==> src/rtl/lsu_ctrl.sv <==
// Load/store initiator between the execute stage and a byte-addressed 32-bit data memory.
// Optional macro LSU_MISALIGN_TRAP_EN: reject misaligned H/HU/W accesses instead of executing them.
module lsu_ctrl #(
  parameter int ADDR_W    = 11,
  parameter int MEM_BYTES = 2048
) (
  input  logic              clk,
  input  logic              rst,
  input  logic              req_valid,
  output logic              req_ready,
  input  logic              req_store,
  input  logic [2:0]        req_funct3,
  input  logic [31:0]       req_addr,
  input  logic [31:0]       req_wdata,
  output logic              resp_valid,
  output logic [31:0]       resp_rdata,
  output logic              resp_err,
  output logic [ADDR_W-1:0] mem_addr,
  output logic              mem_wrt_en,
  output logic [31:0]       mem_write_data,
  input  logic [31:0]       mem_read_data
);

  typedef enum logic [2:0] {
    S_IDLE,
    S_DECODE,
    S_READ,
    S_WRITE,
    S_DONE
  } state_t;

  state_t      r_state;
  state_t      w_state_next;
  logic        r_store;
  logic [2:0]  r_funct3;
  logic [31:0] r_addr;
  logic [31:0] r_wdata;
  logic [31:0] r_rdata;
  logic [31:0] r_wr_data;
  logic        r_err;

  logic        w_addr_err;
  logic        w_f3_err;
  logic        w_mis_err;
  logic        w_err;
  logic        w_accept;
  logic [31:0] w_load_ext;
  logic [31:0] w_merge;

  // Decode runs one cycle after accept, on the latched request.
  assign w_addr_err = (r_addr[31:ADDR_W] != '0) || (r_addr > 32'(MEM_BYTES - 4));

  always_comb begin
    w_f3_err = 1'b0;
    if (r_store) begin
      w_f3_err = !(r_funct3 == 3'b000 || r_funct3 == 3'b001 || r_funct3 == 3'b010);
    end else begin
      w_f3_err = (r_funct3 == 3'b011) || (r_funct3 == 3'b110) || (r_funct3 == 3'b111);
    end
  end

`ifdef LSU_MISALIGN_TRAP_EN
  assign w_mis_err = ((r_funct3[1:0] == 2'b01) && r_addr[0]) ||
                     ((r_funct3 == 3'b010) && (r_addr[1:0] != 2'b00));
`else
  assign w_mis_err = 1'b0;
`endif

  assign w_err    = w_addr_err || w_f3_err || w_mis_err;
  assign w_accept = req_valid && (r_state == S_IDLE);

  always_comb begin
    case (r_funct3)
      3'b000:  w_load_ext = {{24{mem_read_data[7]}}, mem_read_data[7:0]};
      3'b001:  w_load_ext = {{16{mem_read_data[15]}}, mem_read_data[15:0]};
      3'b100:  w_load_ext = {24'd0, mem_read_data[7:0]};
      3'b101:  w_load_ext = {16'd0, mem_read_data[15:0]};
      default: w_load_ext = mem_read_data;
    endcase
  end

  // Sub-word stores keep the untouched upper bytes of the word just read.
  assign w_merge = r_funct3[0] ? {mem_read_data[31:16], r_wdata[15:0]}
                               : {mem_read_data[31:8], r_wdata[7:0]};

  always_ff @(posedge clk) begin
    if (!rst) begin
      r_state   <= S_IDLE;
      r_store   <= 1'b0;
      r_funct3  <= 3'd0;
      r_addr    <= 32'd0;
      r_wdata   <= 32'd0;
      r_rdata   <= 32'd0;
      r_wr_data <= 32'd0;
      r_err     <= 1'b0;
    end else begin
      r_state <= w_state_next;
      case (r_state)
        S_IDLE: begin
          if (w_accept) begin
            r_store  <= req_store;
            r_funct3 <= req_funct3;
            r_addr   <= req_addr;
            r_wdata  <= req_wdata;
          end
        end
        S_DECODE: begin
          r_err   <= w_err;
          r_rdata <= 32'd0;
          if (!w_err && r_store && (r_funct3 == 3'b010)) begin
            r_wr_data <= r_wdata;
          end
        end
        S_READ: begin
          if (r_store) begin
            r_wr_data <= w_merge;
          end else begin
            r_rdata <= w_load_ext;
          end
        end
        default: ;
      endcase
    end
  end

  always_comb begin
    w_state_next = r_state;
    req_ready    = 1'b0;
    resp_valid   = 1'b0;
    mem_wrt_en   = 1'b0;
    case (r_state)
      S_IDLE: begin
        req_ready = 1'b1;
        if (req_valid) begin
          w_state_next = S_DECODE;
        end
      end
      S_DECODE: begin
        if (w_err) begin
          w_state_next = S_DONE;
        end else if (r_store && (r_funct3 == 3'b010)) begin
          w_state_next = S_WRITE;
        end else begin
          w_state_next = S_READ;
        end
      end
      S_READ: begin
        w_state_next = r_store ? S_WRITE : S_DONE;
      end
      S_WRITE: begin
        // Gated by rst so a reset landing on the write cycle suppresses it.
        mem_wrt_en   = rst;
        w_state_next = S_DONE;
      end
      S_DONE: begin
        resp_valid   = 1'b1;
        w_state_next = S_IDLE;
      end
      default: w_state_next = S_IDLE;
    endcase
  end

  assign resp_err       = resp_valid && r_err;
  assign resp_rdata     = resp_valid ? r_rdata : 32'd0;
  assign mem_addr       = r_addr[ADDR_W-1:0];
  assign mem_write_data = r_wr_data;

endmodule

==> config.mk <==
export PLATFORM = asap7
export DESIGN_NAME = lsu_ctrl
export DESIGN_NICKNAME = d
export VERILOG_FILES = /design/src/rtl/lsu_ctrl.sv
export SDC_FILE = /design/constraint.sdc
export NUM_CORES = 1
export LEC_CHECK = 0
export ABC_AREA = 1
export BUFFER_PORTS_ARGS = -buffer_cell BUFx2_ASAP7_75t_R
export CORE_MARGIN = 1
export CORE_UTILIZATION = 38
export CORNER = BC
export CTS_CLUSTER_SIZE = 20
export DETAILED_ROUTE_END_ITERATION = 16
export PLACE_DENSITY_LB_ADDON = 0.1
export SETUP_SLACK_MARGIN = 30.0
export SYNTH_ARGS = -nofsm -noshare
export SYNTH_HDL_FRONTEND = slang
export SYNTH_SLANG_ARGS = --single-unit
==> constraint.sdc <==
# times in ps, capacitances in fF
create_clock -name clk -period 220 [get_ports clk]
set_input_delay 33 -clock clk [delete_from_list [all_inputs] [get_ports clk]]
set_output_delay 33 -clock clk [all_outputs]
set_load 1 [all_outputs]
# Yosys cells after proc, flatten, opt, wreduce, memory -nomap -nowiden
# Index checks and enable logic that the tools add are counted.
# totals
n_memories,0
mem_bits_rw,0
in_bits,103
latch_bits,0
regBits,136
output_inout_bits,79
rom_bits,0
# classes
n_addsub,0
n_shift,0
reduce_logical,20
n_mux,17
order_cmp,1
n_eq_ne,15
bitwise_logic,0
n_div,0
n_mul,0
# ops
operator,count
$mux W32,4
$pmux W32 S2,2
$pmux W32 S4,1
$gt A32 B11 Y1 const B,1
$reduce_bool A21 Y1,1
$mux W16,1
$eq A3 B3 Y1 const B,5
$eq A3 B2 Y1 const B,4
$pmux W3 S4,1
$mux W3,3
$ne A2 B2 Y1 const B,4
$eq A3 B1 Y1 const B,2
$logic_not A3 Y1,2
$logic_or A1 B1 Y1,6
$logic_and A1 B1 Y1,5
$mux W1,5
$reduce_and A2 Y1,2
$reduce_and A3 Y1,1
$logic_not A1 Y1,2
$reduce_bool A2 Y1,1

# Longest topological paths before layout
# Gate-level depths: netlist (run 1).
# logic_depth
ltp_word,11
ltp_mapped,10
depth_no_buf,9

# Worst setup path after synthesis (run 1)
# No wires, ideal clock.
# synth_timing
path_kind,flip-flop to flip-flop
startpoint,register r_store
endpoint,"register r_wr_data[10], in the netlist mem_write_data[10]"
required_ps,206.1
n_path_buf,1
slack_ps,21.6
path_stages_with_launch,11
setup_ps,13.9
arrival_ps,184.5
cell_sequence,DFFHQNx1 > NOR2x2 > NOR2x1 > NAND2x1 > NOR2x1 > NAND2x1 > NOR3x1 > AOI21x1 > BUFx6f > NAND2x1 > AOI21x1
# synth_between
elab_chain_cells,7
word_cells_on_any_way,8
classes_between,eq/ne (2); mux (1); reduce/logical (5)
# synth_rtl
element,line,source
from (decl),34,logic r_store;
from (signal assigned),101,r_store <= req_store;
$mux W1,55,if (r_store) begin
$logic_or A1 B1 Y1,69,assign w_err = w_addr_err || w_f3_err || w_mis_err;
$logic_not A1 Y1,110,if (!w_err && r_store && (r_funct3 == 3'b010)) begin
$logic_and A1 B1 Y1 (2 in a row),110,
$ne A2 B2 Y1 (no line),--,
$reduce_and A3 Y1 (no line) *,--,
to (signal assigned),111,r_wr_data <= r_wdata;
to (signal assigned),116,r_wr_data <= w_merge;
to (decl),39,logic [31:0] r_wr_data;
# Every way passes the cells marked *; elsewhere a longest branch is shown, timed or not.
# A chain may end at the register's enable or synchronous reset.

# Worst setup path after layout (run 1)
# layout_timing
startpoint,register r_state[2]
endpoint,output port resp_rdata[6]
# layout_between
elab_chain_cells,3
# layout_rtl
element,line,source
from (decl),32,state_t r_state;
from (signal assigned),97,r_state <= w_state_next;
$eq A3 B3 Y1,131,case (r_state)
$mux W1,131,
$mux W32,164,assign resp_rdata = resp_valid ? r_rdata : 32'd0;
to (decl),16,"output logic [31:0] resp_rdata,"
# No other way between the ends.

==> metrics.md, run 1 <==
| Metric | Value |
|---|---|
| First-pass GRT wire length | 3790 µm |
| Synth area leader | DFFHQNx1 |
| WHS | 2.621 ps |
| TritonCTS clock tree | built |
| Register area | 39.70 µm² |
| Starting Density | 38.62% |
| Layout Nets | 1253 |
| Worst Path Class, Setup | reg -> out |
| HPWL after DPL | 1650 µm |
| Top cell type's share of synthesized area | 40.05% |
| Status | completed |
| Max Freq | 4.594 GHz |
| Mean Syn Cell Area | 0.1258 µm² |
| Synthesis-to-layout area growth | 43.84% |
| H-tree levels | 4 |
| Placed cell area | 114.7 µm² |
| Drt drc | 0 |
| Final Max Slew Viols | 0 |
| Worst EP required | 187 ps |
| Post-route ant nets | 0 |
| GR Util All Layers | 9.177% |
| Clock transition at the registers of the reported paths | 12 ps |
| Clock Sink Count | 136 |
| Yosys reg bits | 136 |
| Ys flop type | DFFHQNx1 |
| Share of cells above drive strength 1 | 55.38% |
| Most common cell after layout, fill and taps aside | BUFx2 |
| Mapped Area | 99.01 µm² |
| Global route overflow | 0 |
| Vias in the first global route | 7539 |
| Fin worst setup slack | 2.337 ps |
| Unrepaired setup endpoints after global routing | true |
| DR vias/cell | 6.246 |
| Fill count | 1391 |
| Most frequent cells in the layout | 292 x BUFx2, 133 x DFFHQNx1, 102 x INVx1 |
| Num CTS Buffers | 17 |
| Diode count | 0 |
| Clock buffer depth | 2 |
| Cells after Synth | 787 |
| Top area cells in the synthesized netlist | DFFHQNx1 40%, NAND2x1 13%, OA211x2 9.0% |
| IO buf count | 181 |
| Pwr Total | 2.855 mW |
| Routed WL | 2553 µm |
| Pwr per Cell Area | 20050 mW/mm² |
| Place WS | 17.75 ps |
| R2r startpoint | r_addr[26] |
| Initial DRC count | 112 |
| Fin. Hold Viols | 0 |
| Leak | 100.7 nW |
| Crit Path Max Fanout | 17 |
| Core area | 256.3 µm² |
| DIE AREA | 329.1 µm² |
| FP Rows | 59 |
| Origin of the worst setup path | r_state[2] |
| Worst vdd ir | 0.007932 V |
| DR WL/cell | 1.996 µm |
| Clk Latency, worst-skew pair | 63 ps |
| Worst slew pin tran | 75.40 ps |
| Register area share after synthesis | 40.05% |
| Die Y | 18.14 µm |
| Nature of the critical path endpoint | primary output |
| Asr flop ratio synth | 0% |
| Finish-stage setup viols | 0 |
| Startpoint Class | register |
| Hold Startpoint | req_wdata[22] |
| Final worst-path cycle share | 98.94% |
| Die width | 18.14 µm |
| Via Count | 7988 |
| CTS root buf | BUFx4 |
| Count of cell types in the netlist | 26 |
| Min Tclk post-route | 217.7 ps |
| Hold Path Class | in -> reg |
| Max Cap Viol | 0 |
| Synth warn | 1 |
| Post-synth net total | 890 |
| Max-Slew Margin vs Limit | 76.44% |
| Crit path DAT | 185 ps |
| Multi-input logic area | 52.72 µm² |
| Setup Skew | 4.579 ps |
| Pin count of the biggest net entering global routing | 50 |
| Ports | 182 |
| Routability cong. | 0.5398 |
| Drt pass-1 iters | 3 |
| Final instance area | 142.4 µm² |
[state kept, by name, indices dropped and copies added, names as in the netlist]
name	cells
mem_write_data	32
r_addr	32
r_rdata	32
r_wdata	32
r_funct3	3
r_state	3
r_err	1
r_store	1
[cells in the mapped netlist, drive strengths merged (3+ instances only)]
library cell and instances:
AND2 36, AND3 3, AO21 43, AOI21 42
AOI221 16, BUF 66, DFFHQN 136, INV 110
NAND2 149, NOR2 27, OA21 5, OA211 76
OAI21 55, OR2 16
[area by class of cell]
type                    count  area share, %
inverters                 110          3.511
flip-flops and latches    136          27.88
clock inverters             6         0.3481
repair buffers            409          24.83
clock buffers              24          4.003
multi-input cells         476          37.02
well taps                 118          2.416
[through the flow]
step	instances	TNS (ps)	util (%)
2_1_floorplan	787	0	-
3_3_place_gp	1062	0	44.73
3_5_place_dp	1062	0	44.73
4_1_cts	1230	0	52.63
5_1_grt	1279	-120.2	55.56
6_report	1279	0	55.56
[cells by family (layout without fill, tap and decap cells)]
group	count (synthesis)	count (layout)	share of synthesized area, %
compound gates	238	238	28.17
flops	136	136	40.05
simple gates	237	238	21.62
buf+inv	176	549	10.16
[report_power, final]
group	switching [mW]	internal [mW]	leakage [nW]	total, mW
clock	0.411	0.757	5.94	1.17
combinational	0.272	0.312	72.6	0.585
sequential	0.0579	1.04	22.2	1.10
total	0.741	2.11	101	2.86
[worst paths after layout]
| path | endpoint | slack (ps) | depth (start not counted) |
|---|---|---|---|
| max | resp_rdata[6] | 2 | 5 |
| max reg2reg | mem_write_data[13] | 15 | 11 |
| min | r_wdata[22] | 3 | 3 |
| min reg2reg | r_rdata[30] | 43 | 1 |
[critical path: stages (launching register included)]
cell      delay [ps]
DFFHQNx1          40
INVx2              9
AND3x4            24
BUFx12f           16
AND2x2            15
BUFx2             13
[metal layers]
layer  GRT usage, %  routed length (µm)
M2            21.47                1062
M3            17.62                1204
M4            3.408                 204
M5            2.543                  81
M6                0                   0
M7                0                   0
[timing repair]
action / in CTS / in global routing
pin swaps: 21 / 46
hold buffers: 94 / 32
gates resized for setup: 70 / 78
setup buffers: 36 / 12
endpoints found under the hold margin: 90 / 32
cloned: 8 / 5
setup endpoints to repair: 104 / 166
Power figures use the tool's default switching activity.
==> run 2: changes to the inputs <==
--- a/config.mk
+++ b/config.mk
@@ -8,7 +8,7 @@
 export ABC_AREA = 1
 export BUFFER_PORTS_ARGS = -buffer_cell BUFx2_ASAP7_75t_R
 export CORE_MARGIN = 1
-export CORE_UTILIZATION = 38
+export CORE_UTILIZATION = 30
 export CORNER = BC
 export CTS_CLUSTER_SIZE = 20
 export DETAILED_ROUTE_END_ITERATION = 16
==> metrics.md, run 2 (synthesis results as in run 1) <==
| Metric | Value |
|---|---|
| Leak | 103.2 nW |
| Worst vdd ir | 0.006511 V |
| Routability cong. | 0.5298 |
| Clk Latency, worst-skew pair | 65 ps |
| Die Y | 20.17 µm |
| Layout Nets | 1273 |
| Clock Sink Count | 136 |
| DR WL/cell | 2.124 µm |
| Post-route ant nets | 0 |
| DR WL M3 | 1296 µm |
| Fill count | 1705 |
| DRT M2 WL | 1233 µm |
| Global route overflow | 0 |
| Max Cap Viol | 0 |
| Worst Path Class, Setup | reg -> out |
| Most common cell after layout, fill and taps aside | BUFx2 |
| Nature of the critical path endpoint | primary output |
| Max-Slew Margin vs Limit | 70.50% |
| Clock buffer depth | 2 |
| TritonCTS clock tree | built |
| Fin cells | 1315 |
| Clk network pwr share | 40.2% |
| Top Metal Used | M5 |
| Worst EP required | 187 ps |
| Internal | 2.197 mW |
| Synthesis-to-layout area growth | 48.78% |
| Most frequent cells in the layout | 309 x BUFx2, 133 x DFFHQNx1, 101 x INVx1 |
| Multi-input logic area | 53.49 µm² |
| Status | finished with violations |
| Placed cell area | 114.9 µm² |
| Diode count | 0 |
| Register area | 39.70 µm² |
| Max Freq | 4.530 GHz |
| Core area | 322.4 µm² |
| Final Max Slew Viols | 0 |
| Share of cells above drive strength 1 | 57.31% |
| Drt pass-1 iters | 3 |
| Setup TNS | -3.354 ps |
| Post-layout util | 45.70% |
| Via Count | 8130 |
| Min Tclk post-route | 220.8 ps |
| Placed Instances | 1069 |
| Unrepaired setup endpoints after global routing | true |
| IO buf count | 181 |
| Startpoint Class | register |
| Routed WL | 2793 µm |
| Finish-stage setup viols | 9 |
| Crit path DAT | 188 ps |
| Crit Path Max Fanout | 17 |
| Clock transition at the registers of the reported paths | 11 ps |
| Comb pwr share | 22.4% |
| Ports | 182 |
| Worst slew pin tran | 94.39 ps |
| Starting Density | 30.71% |
| First-pass GRT wire length | 3985 µm |
| Initial DRC count | 91 |
| Final instance area | 147.3 µm² |
| Sw frac | 26.34% |
| FP Rows | 66 |
| Part of the power in registers | 37.3% |
| Hold Path Class | in -> reg |
| DR vias/cell | 6.183 |
| Pin count of the biggest net entering global routing | 51 |
| HPWL after DPL | 1756 µm |
| Fin. Hold Viols | 0 |
| Psw | 0.7859 mW |
| Pwr Total | 2.983 mW |
| DR WL M4 | 165 µm |
| Fin worst setup slack | -0.7741 ps |
| GR Util All Layers | 7.871% |
| Setup Skew | 5.782 ps |
| Vias in the first global route | 7394 |
| H-tree levels | 4 |
| Die width | 20.17 µm |
| CTS root buf | BUFx4 |
| Pwr per Cell Area | 20250 mW/mm² |
| Failing checks | negative setup slack |
| Final worst-path cycle share | 100.4% |
| Num CTS Buffers | 17 |
| Drt drc | 0 |
| DIE AREA | 406.7 µm² |
[run 2: cell count changes in the layout (fill, tap and decap cells not counted), sizes merged]
cell | previous run | this run
BUF | 433 | 456
INV | 116 | 115
[run 2: final cells by class]
type                            count  area share [%]
Multi-Input combinational cell    476           36.31
Sequential cell                   136           26.95
Timing Repair Buffer              429           26.36
Clock buffer                       27           4.078
Inverter                          110           3.405
Tap cell                          132           2.613
Clock inverter                      5          0.2870
[run 2: power groups by stage]
| stage | combinational, mW | sequential [mW] | clock [mW] |
|---|---|---|---|
| 2_1_floorplan | 0.346 | 1.13 | 0 |
| 3_3_place_gp | 0.442 | 1.14 | 0 |
| 3_5_place_dp | 0.441 | 1.14 | 0 |
| 4_1_cts | 0.524 | 1.11 | 1.21 |
| 5_1_grt | 0.702 | 1.12 | 1.24 |
| 6_report | 0.669 | 1.11 | 1.20 |
[run 2: per-layer routing]
metal / GRT usage (%) / vias to the layer above
M7: 0 / -
M6: 0 / 0
M5: 2.352 / 0
M4: 2.619 / 94
M3: 14.62 / 337
M2: 18.98 / 4377
M1: - / 3322
[run 2: what timing repair did]
action | in CTS | in global routing
hold buffers | 122 | 21
setup buffers | 23 | 21
setup endpoints to repair | 84 | 146
cloned | 8 | 19
resized for setup | 72 | 129
hold endpoints to repair | 92 | 21
pin swaps | 36 | 68
[run 2: stage by stage]
| stage | setup slack (ps) | hold slack [ps] |
|---|---|---|
| detailed placement | 14.51 | 40.99 |
| finish | -0.7741 | 0.8502 |
| floorplan | 24.85 | 39.19 |
| global placement | 15.74 | 41.28 |
| CTS | -2.635 | 0.1024 |
| global route | -9.343 | 0.06611 |
[run 2: final timing paths]
path                      from            endpoint  slack, ps  cells past startpoint
min          mem_read_data[24]  mem_write_data[24]        0.9                      5
max                 r_state[2]      resp_rdata[19]       -0.8                      5
min reg2reg              r_err               r_err         41                      1
max reg2reg         r_addr[31]  mem_write_data[31]         11                     11
[run 2: critical path: stages (launching register included)]
cell      delay [ps]
DFFHQNx1          41
INVx2             10
AND3x4            24
BUFx12f           16
AND2x2            16
BUFx2             13
==> run 3: changes to the inputs <==
--- a/config.mk
+++ b/config.mk
@@ -7,11 +7,11 @@
 export LEC_CHECK = 0
 export ABC_AREA = 1
 export BUFFER_PORTS_ARGS = -buffer_cell BUFx2_ASAP7_75t_R
-export CORE_MARGIN = 1
 export CORE_UTILIZATION = 30
 export CORNER = BC
 export CTS_CLUSTER_SIZE = 20
 export DETAILED_ROUTE_END_ITERATION = 16
+export HOLD_SLACK_MARGIN = 10.0
 export PLACE_DENSITY_LB_ADDON = 0.1
 export SETUP_SLACK_MARGIN = 30.0
 export SYNTH_ARGS = -nofsm -noshare
==> metrics.md, run 3 (synthesis results as in run 1) <==
| Metric | Value |
|---|---|
| DIE AREA | 406.7 µm² |
| Crit path DAT | 187 ps |
| Post-route ant nets | 0 |
| Placed Instances | 1069 |
| Most frequent cells in the layout | 364 x BUFx2, 133 x DFFHQNx1, 101 x INVx1 |
| Clock transition at the registers of the reported paths | 12 ps |
| Drt drc | 0 |
| Pwr Total | 3.006 mW |
| Ports | 182 |
| Final worst-path cycle share | 100.1% |
| Startpoint Class | register |
| Setup TNS | -0.5208 ps |
| First-pass GRT wire length | 4093 µm |
| R2r endpoint | mem_write_data[28] |
| Finish-stage setup viols | 3 |
| Worst slew pin tran | 118.7 ps |
| Worst EP required | 187 ps |
| Multi-input logic area | 54.15 µm² |
| Fin worst setup slack | -0.2033 ps |
| R2R setup slack | 13 ps |
| Failing checks | negative setup slack |
| Die Y | 20.17 µm |
| Vias in the first global route | 7830 |
| Routed WL | 2813 µm |
| WHS | 11.72 ps |
| Fin. Hold Viols | 0 |
| H-tree levels | 4 |
| Drt pass-1 iters | 4 |
| Leak | 105.4 nW |
| Fin cells | 1365 |
| Final instance area | 151.3 µm² |
| Final Max Slew Viols | 0 |
| Diode count | 0 |
| TritonCTS clock tree | built |
| DR WL/cell | 2.061 µm |
| Max Cap Viol | 0 |
| Via Count | 8354 |
| Max-Slew Margin vs Limit | 62.91% |
| Min Tclk post-route | 220.2 ps |
| Layout Nets | 1323 |
| Nature of the critical path endpoint | primary output |
| CTS root buf | BUFx4 |
| Core area | 322.4 µm² |
| Register-to-Register Path Depth | 11 |
| HPWL after DPL | 1756 µm |
| Clock buffer depth | 2 |
| Placed cell area | 114.9 µm² |
| DR vias/cell | 6.120 |
| Pin count of the biggest net entering global routing | 51 |
| Synthesis-to-layout area growth | 52.76% |
| Clock Sink Count | 136 |
| Worst vdd ir | 0.006525 V |
| Max Freq | 4.541 GHz |
| Share of cells above drive strength 1 | 60.02% |
| Global route overflow | 0 |
| Worst Hold End | mem_write_data[20] |
| IO buf count | 181 |
| Status | finished with violations |
| Fill count | 1741 |
| Setup Skew | 4.837 ps |
| Clk Latency, worst-skew pair | 64 ps |
| Most common cell after layout, fill and taps aside | BUFx2 |
| Crit Path Max Fanout | 16 |
| Unrepaired setup endpoints after global routing | true |
| Worst Path Class, Setup | reg -> out |
| Routability cong. | 0.5298 |
| Pwr per Cell Area | 19870 mW/mm² |
| Die width | 20.17 µm |
| FP Rows | 66 |
| Num CTS Buffers | 17 |
| Hold Path Depth | 6 |
| Register area | 39.70 µm² |
| Initial DRC count | 100 |
| R2r startpoint | r_addr[18] |
| GR Util All Layers | 8.021% |
| Hold Startpoint | mem_read_data[20] |
| Hold Path Class | in -> reg |
| Starting Density | 30.71% |
[run 3: cell types whose count changed in the layout (fill, tap and decap cells not counted)]
cell and change:
BUFx2 +55, NAND2x1 -11, BUFx6f -5, NAND2x2 +11, AND3x2 +1, AND3x1 -1
[run 3: layer usage]
| layer | global-route usage (%) | routed length (µm) |
|---|---|---|
| M7 | 0 | 0 |
| M6 | 0 | 0 |
| M5 | 2.372 | 97 |
| M4 | 2.733 | 170 |
| M3 | 15.22 | 1310 |
| M2 | 18.93 | 1235 |
[run 3: how the worst max path moves through the flow]
stage / startpoint / slack (ps) / cells past startpoint / endpoint
floorplan: r_store / 25 / 10 / mem_write_data[10]
global placement: r_store / 16 / 8 / mem_write_data[16]
detailed placement: r_funct3[2] / 15 / 9 / mem_write_data[20]
CTS: r_state[2] / -3 / 5 / resp_rdata[31]
global route: r_state[2] / -9 / 5 / resp_rdata[19]
finish: r_state[2] / -0.2 / 5 / resp_rdata[26]
[run 3: area by class of cell]
| cell class | count | area share, % |
|---|---|---|
| multi-input cells | 476 | 35.80 |
| repair buffers | 479 | 27.84 |
| flip-flops and latches | 136 | 26.25 |
| clock buffers | 27 | 3.971 |
| inverters | 110 | 3.316 |
| well taps | 132 | 2.545 |
| clock inverters | 5 | 0.2795 |
[run 3: power breakdown]
part           switching, mW  leakage (nW)  internal (mW)
Combinational          0.306          77.1          0.384
Sequential            0.0728          22.2           1.04
Clock                  0.416          6.10          0.783
Total                  0.795           105           2.21
[run 3: metrics by stage]
stage	worst slack, ps	util [%]
final	-0.2033	46.92
after global routing	-9.337	46.92
after CTS	-2.635	43.57
after detailed placement	14.51	35.64
after global placement	15.74	35.64
after floorplan	24.85	-
[run 3: critical path: stages (launching register included)]
cell	delay, ps
DFFHQNx1	41
INVx2	10
AND3x4	24
BUFx12f	17
AND2x2	16
BUFx2	13
[run 3: timing repair]
| action | in CTS | in global routing |
|---|---|---|
| pin swaps | 36 | 75 |
| hold buffers | 190 | 8 |
| cloned | 8 | 17 |
| resized for setup | 72 | 133 |
| setup endpoints to repair | 84 | 146 |
| hold endpoints to repair | 126 | 8 |
| setup buffers | 23 | 18 |
